**src/rtl/mpmc10_app_cmd_issue.sv**
```systemverilog
// ---------------------------------------------------------------------------
// mpmc10_app_cmd_issue
//
// Purpose:
//   Drives the DDR3 MIG application command port (app_en / app_cmd /
//   app_addr) for the multi-port memory controller. One burst request
//   (command, start address, beat count) is taken over a valid/ready
//   handshake. The block then issues one MIG command per beat and honours
//   app_rdy back-pressure. app_cmd and app_addr only change while app_en is
//   low, or on a beat the MIG has accepted.
//
// Ports:
//   i_clk        controller clock (MIG ui_clk)
//   i_rst_n      asynchronous, active-low reset
//   i_req_valid  burst request present
//   o_req_ready  block can accept a request (high only in IDLE)
//   i_req_cmd    MIG command for the whole burst
//   i_req_addr   start address of the burst
//   i_req_cnt    beats minus one (0 = single beat)
//   o_app_en     MIG command enable
//   o_app_cmd    MIG command
//   o_app_addr   MIG address
//   i_app_rdy    MIG accepts the command when app_en & app_rdy at posedge
//   o_beat       one-cycle pulse per accepted beat
//   o_done       one-cycle pulse after the final beat is accepted
//   o_busy       high in SETUP or ISSUE
// ---------------------------------------------------------------------------
module mpmc10_app_cmd_issue #(
  parameter int         AW        = 29,
  parameter int         CW        = 6,
  parameter int         ADDR_INC  = 8,
  parameter logic [2:0] CMD_WRITE = 3'b000,
  parameter logic [2:0] CMD_READ  = 3'b001
) (
  input  logic          i_clk,
  input  logic          i_rst_n,
  input  logic          i_req_valid,
  output logic          o_req_ready,
  input  logic [2:0]    i_req_cmd,
  input  logic [AW-1:0] i_req_addr,
  input  logic [CW-1:0] i_req_cnt,
  output logic          o_app_en,
  output logic [2:0]    o_app_cmd,
  output logic [AW-1:0] o_app_addr,
  input  logic          i_app_rdy,
  output logic          o_beat,
  output logic          o_done,
  output logic          o_busy
);

  typedef enum logic [1:0] {
    S_IDLE  = 2'd0,
    S_SETUP = 2'd1,
    S_ISSUE = 2'd2
  } state_t;

  // Parameter sanity: the idle encoding must not alias the read command,
  // otherwise an idle port would look like a pending read to anyone
  // snooping app_cmd. A zero increment would reissue one address forever.
  if (CMD_READ == CMD_WRITE) begin : g_bad_cmd_encoding
    $error("mpmc10_app_cmd_issue: CMD_READ and CMD_WRITE must differ");
  end
  if (ADDR_INC <= 0) begin : g_bad_addr_inc
    $error("mpmc10_app_cmd_issue: ADDR_INC must be positive");
  end

  state_t        r_state;
  logic          r_app_en;
  logic [2:0]    r_app_cmd;
  logic [AW-1:0] r_app_addr;
  logic          r_beat;
  logic          r_done;
  logic [CW-1:0] r_remaining;

  // A beat is accepted only when the MIG sees enable and ready together.
  // r_app_en is only ever high in ISSUE, so app_rdy in IDLE/SETUP is inert.
  logic w_accept;
  logic w_last;

  assign w_accept = r_app_en & i_app_rdy;
  assign w_last   = (r_remaining == '0);

  // Control FSM plus all registered outputs. The address increment wraps
  // modulo 2^AW through natural truncation of the AW-bit sum.
  // On the final beat the command returns to the write encoding so the
  // idle port always looks the same, but the address is left alone so the
  // last issued address stays visible for debug.
  always_ff @(posedge i_clk or negedge i_rst_n) begin
    if (!i_rst_n) begin
      r_state     <= S_IDLE;
      r_app_en    <= 1'b0;
      r_app_cmd   <= CMD_WRITE;
      r_app_addr  <= '0;
      r_beat      <= 1'b0;
      r_done      <= 1'b0;
      r_remaining <= '0;
    end else begin
      r_beat <= 1'b0;
      r_done <= 1'b0;
      case (r_state)
        S_IDLE: begin
          if (i_req_valid) begin
            r_app_cmd   <= i_req_cmd;
            r_app_addr  <= i_req_addr;
            r_remaining <= i_req_cnt;
            r_state     <= S_SETUP;
          end
        end
        // Enable stays low for this one cycle so the freshly latched
        // command and address are stable before the MIG ever samples them.
        S_SETUP: begin
          r_app_en <= 1'b1;
          r_state  <= S_ISSUE;
        end
        S_ISSUE: begin
          if (w_accept) begin
            r_beat <= 1'b1;
            if (w_last) begin
              r_app_en  <= 1'b0;
              r_app_cmd <= CMD_WRITE;
              r_done    <= 1'b1;
              r_state   <= S_IDLE;
            end else begin
              r_remaining <= r_remaining - 1'b1;
              r_app_addr  <= r_app_addr + AW'(ADDR_INC);
            end
          end
        end
        default: begin
          r_app_en <= 1'b0;
          r_state  <= S_IDLE;
        end
      endcase
    end
  end

  // Handshake and busy are decoded straight from the state register so a
  // request can be taken in the same cycle that done is reported.
  assign o_req_ready = (r_state == S_IDLE);
  assign o_busy      = (r_state != S_IDLE);

  assign o_app_en   = r_app_en;
  assign o_app_cmd  = r_app_cmd;
  assign o_app_addr = r_app_addr;
  assign o_beat     = r_beat;
  assign o_done     = r_done;

endmodule
```
**config.mk**
```make
export PLATFORM = asap7
export DESIGN_NAME = mpmc10_app_cmd_issue
export DESIGN_NICKNAME = d
export VERILOG_FILES = /design/src/rtl/mpmc10_app_cmd_issue.sv
export SDC_FILE = /design/constraint.sdc
export NUM_CORES = 1
export LEC_CHECK = 0
export BUFFER_PORTS_ARGS = -buffer_cell BUFx2_ASAP7_75t_R
export CORE_MARGIN = 0.75
export CORE_UTILIZATION = 29
export CORNER = BC
export CTS_CLUSTER_SIZE = 8
export DETAILED_ROUTE_END_ITERATION = 8
export GPL_ROUTABILITY_DRIVEN = 0
export PLACE_DENSITY = 0.5
export SLEW_MARGIN = 15
export SYNTH_ARGS = -nofsm -noshare
export SYNTH_HDL_FRONTEND = slang
export SYNTH_SLANG_ARGS = --single-unit
```
**constraint.sdc**
```tcl
# times in ps, capacitances in fF
create_clock -name i_clk -period 242 [get_ports i_clk]
set_input_delay 24.2 -clock i_clk [delete_from_list [all_inputs] [get_ports i_clk]]
set_output_delay 24.2 -clock i_clk [all_outputs]
set_load 0.5 [all_outputs]
```
==> results.py, run 1 <==
metrics = {
    "outcome": {
        "outcome": "completed",
    },
    "worst_setup_path": {
        "number_of_buffers_and_inverters_on_the_critical_path": 1,
        "r2r_slack_ps": 13,
        "cp_slowest_stage_delay_ps": 50,
        "criticalPathCategory": "flip-flop to flip-flop",
        "critical_path_required_ps": 272,
        "timing.critical_path.max_delay_family": "compound AO/OA/AOI/OAI gates",
        "worst-endpoint-arrival_ps": 258,
        "setup.worst_path.end_class": "flip-flop",
        "critical_path.cell_chain": "AND2x2, AND5x1, AO32x1, BUFx3, AO21x1, AO22x1",
        "critPathSlowestCell": "DFFASRHQNx1",
        "cp_max_fo": 23,
        "startpoint_type": "flip-flop",
    },
    "clock_network": {
        "clock_tree.root_cell": "BUFx4",
        "htree_levels": 2,
        "clkLatencyLatePin_ps": 44,
        "clock_buffers_created_by_tritoncts": 5,
        "clock_tree_from_tritoncts": "done",
        "cts_buffer_depth": 2,
        "postCtsSetupRepairBufs": 0,
        "clock-sinks": 43,
        "worst_setup_hold_path_clk_slew_ps": 20,
    },
    "timing": {
        "tightest_slew_margin_relative_to_the_limit": 0.518,
        "hold_viol_final": 0,
        "slew_at_the_pin_closest_to_its_max_slew_limit_ps": 154,
        "layout_setup_ws_ps": 13.5,
        "timing.final.max_slew_violations": 0,
        "setup_viol": 0,
        "post-route-period-util": 0.944,
        "max_freq_ghz": 4.38,
        "fin_worst_skew_ps": 3.34,
        "setup-tns-final_ps": 0,
        "post-route-min-period_ps": 229,
        "rsz0062_at_grt": "no",
    },
    "power_and_ir_drop": {
        "switching_power_w": 0.000739,
        "clock_power_frac": 0.083,
        "ir_worst_vdd_uv": 6290,
        "power_density_mw_per_mm2": 34600,
        "comb_power_share": 0.599,
        "internal_power_w": 0.00107,
        "static-leakage-power_nw": 24.9,
        "switching_share": 0.408,
        "relative_contribution_of_sequential_cells_to_total_power": 0.317,
    },
    "floorplan": {
        "placement_rows": 42,
        "die_area_um2": 173,
        "fp.dieW_um": 13.2,
        "boundaryPins": 79,
        "placeableCoreArea_um2": 132,
        "chipHeight_um": 13.2,
        "start_util": 0.299,
    },
    "drt": {
        "drtIter0Drc": 46,
        "drt_first_pass_iters": 3,
        "post_drt_via_cell_ratio": 6.29,
        "detail_route.drc_violations": 0,
        "wl_per_cell_um": 1.80,
        "postRouteAntennaNets": 0,
        "overall_routed_net_length_um": 959,
        "dr_total_vias": 3361,
    },
    "yosys": {
        "async_reset_ff_frac": 1.00,
        "synth_comb_area_leader": "compound AO/OA/AOI/OAI gates",
        "post_synth_num_cell_types": 35,
        "ys_seq_elements": 43,
        "synthAdderAreaFrac": 0,
        "avgSynthCellArea_um2": 0.133,
        "syn-cell-area_um2": 39.4,
        "ys_dominant_reg_cell": "DFFASRHQNx1",
        "synthSimpleGateAreaFrac": 0.197,
        "synth-warning-count": 1,
        "synth_compound_gate_area_share": 0.301,
        "synth_cells": 296,
        "seq_area_frac_synth": 0.414,
        "synth_xor_area_frac": 0,
    },
    "finish": {
        "multiInputGateArea_um2": 19.6,
        "flow.area_growth_from_synthesis_pct": 32.8,
        "final_layout_size_suffix_gt1_frac": 0.409,
        "antenna-diode-count": 0,
        "stdcell_area_um2": 52.3,
        "fillCellCount": 728,
        "register_area_um2": 16.3,
        "final_nets": 491,
    },
    "run": {
        "drv.max_cap_violation_count": 0,
    },
    "grt": {
        "grt_max_degree": 44,
        "vias_in_the_first_global_route": 3267,
        "remaining_overflow_grt": 0,
        "gr-usage-all-layers": 0.0693,
        "grt_pass1_wl_um": 1550,
    },
    "worst_hold_path": {
        "worstHoldPathType": "input pin to flip-flop",
    },
    "place": {
        "post-dp-hpwl_um": 724,
        "port_buffers": 78,
        "pre_cts_ws_ps": 17.2,
        "placed_cell_area_um2": 50.3,
    },
}
tightest hold or removal path, cell delays in order:
cell and delay, ps:
BUFx2 10, BUFx2 13, AOI22x1 7, OAI22x1 6
power by group through the flow:
stage	combinational, W	clock, W	sequential (W)
global route	0.00115	0.000162	0.000585
floorplan	0.000775	0	0.000582
CTS	0.00110	0.000155	0.000575
finish	0.00109	0.000151	0.000575
global placement	0.00107	0	0.000583
detailed placement	0.00108	0	0.000584
per-layer routing:
metal,vias to the layer above,track usage,wire length (um)
M3,151,0.138,467
M6,0,0,0
M4,56,0.0142,47
M7,-,0,0
M1,1311,-,-
M2,1843,0.158,399
M5,0,0.0282,45
logic make-up (layout without fill, tap and decap cells):
family / count (synthesis) / count (layout)
AOI/OAI and AO/OA: 106 / 106
buffers and inverters: 65 / 177
DFF: 43 / 43
other: 1 / 43
and+or+nand+nor: 81 / 81
synthesized netlist by cell type, types with 6 or more instances:
cell         count  area share
AOI22x1          8       0.030
OR3x1           18       0.040
BUFx2           14       0.026
AND2x2           9       0.020
OAI21x1          6       0.018
OR2x2            8       0.018
INVx1           47       0.052
AND3x1           9       0.020
AO21x1          32       0.071
DFFASRHQNx1     43        0.41
AOI21x1          8       0.024
OAI22x1         11       0.041
NAND2x1          6       0.013
OR4x1           12       0.031
OA211x2          6       0.018
OA21x2          22       0.057
area by class of cell:
cell class              count  area share
well taps                  84      0.0468
clock buffers               6      0.0111
inverters                  48      0.0404
repair buffers            121       0.177
clock inverters             2     0.00279
tie cells                  43      0.0360
multi-input cells         187       0.375
flip-flops and latches     43       0.312
cell usage in the layout, fill, tap and decap left out, types with 9 or more instances in the layout:
master / n
BUFx2: 97
INVx1: 47
DFFASRHQNx1: 43
TIEHIx1: 43
AO21x1: 32
BUFx3: 24
OA21x2: 22
OR3x1: 18
OR4x1: 12
OAI22x1: 11
AND2x2: 9
AND3x1: 9
final timing paths:
path                                start              to  depth (start not counted)
min in group asynchronous         i_rst_n   o_app_addr[9]                          1
hold / removal               i_req_cnt[3]  r_remaining[3]                          4
setup / recovery           r_remaining[1]   o_app_addr[8]                          6
max in group asynchronous         i_rst_n  o_app_addr[25]                          1
setup reg to reg           r_remaining[1]   o_app_addr[8]                          6
hold reg to reg            r_remaining[1]  r_remaining[1]                          1
per-stage QoR:
step / hold slack [ps] / power (W) / instances / utilization
after floorplan: 7.30 / 0.00136 / 338 / -
after global placement: 38.7 / 0.00166 / 508 / 0.382
after detailed placement: 38.7 / 0.00166 / 508 / 0.382
after CTS: 1.03 / 0.00183 / 534 / 0.397
after global routing: 0.940 / 0.00189 / 534 / 0.397
final: 2.14 / 0.00181 / 534 / 0.397
sequential cells by signal, indices dropped and copies added, names as in the netlist:
signal / flops
o_app_addr: 29
r_remaining: 6
o_app_cmd: 3
r_state: 2
o_app_en: 1
o_beat: 1
o_done: 1
timing repair:
action,CTS,global route
resized for setup,0,0
endpoints found under the hold margin,15,0
hold buffers,18,0
Note: power is estimated with default switching activity, not from simulation.
==> run 2: changes to the inputs <==
--- a/config.mk
+++ b/config.mk
@@ -7,13 +7,14 @@
 export LEC_CHECK = 0
 export BUFFER_PORTS_ARGS = -buffer_cell BUFx2_ASAP7_75t_R
 export CORE_MARGIN = 0.75
-export CORE_UTILIZATION = 29
+export CORE_UTILIZATION = 54
 export CORNER = BC
 export CTS_CLUSTER_SIZE = 8
 export DETAILED_ROUTE_END_ITERATION = 8
 export GPL_ROUTABILITY_DRIVEN = 0
-export PLACE_DENSITY = 0.5
+export PLACE_DENSITY = 0.82
 export SLEW_MARGIN = 15
 export SYNTH_ARGS = -nofsm -noshare
 export SYNTH_HDL_FRONTEND = slang
 export SYNTH_SLANG_ARGS = --single-unit
+export TNS_END_PERCENT = 1
==> results.py, run 2 (same netlist as run 1, synthesis figures left out) <==
metrics = {
    "place": {
        "dp.cells": 481,
        "post-dp-hpwl_um": 635,
        "port_buffers": 78,
    },
    "grt": {
        "routing_usage_on_m2": 0.229,
        "grt_max_degree": 44,
        "grt_pass1_wl_um": 1400,
        "m4_usage": 0.0262,
        "vias_in_the_first_global_route": 3275,
        "m3_usage": 0.227,
        "remaining_overflow_grt": 0,
        "globalRoute.busiestLayer": "M2",
        "gr-usage-all-layers": 0.107,
    },
    "clock_network": {
        "cts_buffer_depth": 2,
        "holdBufCountCts": 17,
        "clock-sinks": 43,
        "clock_tree_from_tritoncts": "done",
        "htree_levels": 2,
        "cts-resized-gates": 0,
        "clkLatencyLatePin_ps": 41,
        "postCtsSetupRepairBufs": 0,
        "clock_buffers_created_by_tritoncts": 5,
        "worst_setup_hold_path_clk_slew_ps": 28,
        "clock_tree.root_cell": "BUFx2",
    },
    "floorplan": {
        "boundaryPins": 79,
        "chipHeight_um": 10.0,
        "placement_rows": 31,
        "fp.dieW_um": 10.0,
        "placeableCoreArea_um2": 71.4,
        "start_util": 0.552,
        "die_area_um2": 101,
    },
    "drt": {
        "dr_total_vias": 3411,
        "drt_first_pass_iters": 4,
        "overall_routed_net_length_um": 859,
        "wl_per_cell_um": 1.70,
        "detail_route.drc_violations": 0,
        "post_drt_via_cell_ratio": 6.74,
        "postRouteAntennaNets": 0,
        "drtIter0Drc": 83,
    },
    "finish": {
        "finish.utilization": 0.718,
        "flow.area_growth_from_synthesis_pct": 30.2,
        "register_area_um2": 16.3,
        "final_common_cell": "BUFx2",
        "final_nets": 485,
        "multiInputGateArea_um2": 19.6,
        "antenna-diode-count": 0,
        "final_layout_size_suffix_gt1_frac": 0.401,
        "fillCellCount": 412,
        "largest_register_ffs": 29,
        "layout.cells.non_filler": 506,
        "mostFrequentLayoutCells": "101 x BUFx2, 47 x INVx1, 43 x DFFASRHQNx1, 43 x TIEHIx1, 32 x AO21x1",
    },
    "worst_hold_path": {
        "worst_hold_path.num_cells": 3,
        "worstHoldPathType": "input pin to flip-flop",
    },
    "worst_setup_path": {
        "critical_path_required_ps": 270,
        "criticalPathCategory": "flip-flop to flip-flop",
        "startpoint_type": "flip-flop",
        "timing.reg2reg.worst_path_depth": 5,
        "worst-endpoint-arrival_ps": 257,
        "cp_max_fo": 7,
        "setup.worst_path.end_class": "flip-flop",
    },
    "outcome": {
        "outcome": "completed",
    },
    "timing": {
        "worst_hold_slack_ps": 2.53,
        "rsz0062_at_grt": "no",
        "post-route-min-period_ps": 229,
        "timing.final.max_slew_violations": 0,
        "post-route-period-util": 0.945,
        "setup-tns-final_ps": 0,
        "hold_viol_final": 0,
        "tightest_slew_margin_relative_to_the_limit": 0.534,
        "fin_worst_skew_ps": 4.23,
        "max_freq_ghz": 4.37,
        "setup_viol": 0,
        "slew_at_the_pin_closest_to_its_max_slew_limit_ps": 149,
    },
    "power_and_ir_drop": {
        "power.total_w": 0.00179,
        "power_density_mw_per_mm2": 34900,
        "ir_worst_vdd_uv": 8590,
        "static-leakage-power_nw": 24.7,
    },
    "run": {
        "drv.max_cap_violation_count": 0,
    },
}
-- run 2: cell count changes in the layout (fill, tap and decap cells not counted) --
cell    change
BUFx4       -5
BUFx2       +4
BUFx8       +2
BUFx3       -6
BUFx6f      +1
INVx3       -2
-- run 2: path summary, 6_finish.rpt --
path,from,end,slack [ps]
max in group asynchronous,i_rst_n,o_app_addr[8],202
max,o_app_addr[6],o_app_addr[27],13
min,i_req_addr[15],o_app_addr[15],3
min reg2reg,o_app_en,o_app_en,41
min in group asynchronous,i_rst_n,o_app_addr[3],7
max reg2reg,o_app_addr[6],o_app_addr[27],13
-- run 2: critical path: stages (launching register included) --
cell and delay [ps]:
DFFASRHQNx1 54, OR5x1 51, OR2x2 30, OR5x1 39, NAND3x1 17, AND4x2 25
-- run 2: area by class of cell --
class	instances	share of cell area
clock buffers	8	0.0154
inverters	48	0.0412
multi-input cells	187	0.382
flip-flops and latches	43	0.318
well taps	62	0.0353
tie cells	43	0.0367
repair buffers	115	0.171
-- run 2: metrics by stage --
stage	worst slack [ps]	cell area (um^2)
floorplan	19.1	41.2
global placement	21.5	49.3
detailed placement	19.3	49.3
CTS	14.7	51.3
global route	8.36	51.3
finish	13.3	51.3
-- run 2: where the power goes --
part           leakage [nW]  internal [W]  total [W]  switching, W
Clock                 0.565     0.0000704   0.000156     0.0000860
Combinational          19.1      0.000536    0.00105      0.000512
Sequential             5.03      0.000457   0.000586      0.000129
-- run 2: routing by layer --
layer  part of all wire  up-vias  wire, um
M1                    -     1299         -
M2                 0.34     1811       289
M3                 0.50      241       432
M4                 0.10       60        87
M5                0.057        0        49
M6                    0        0         0
M7                    0        -         0
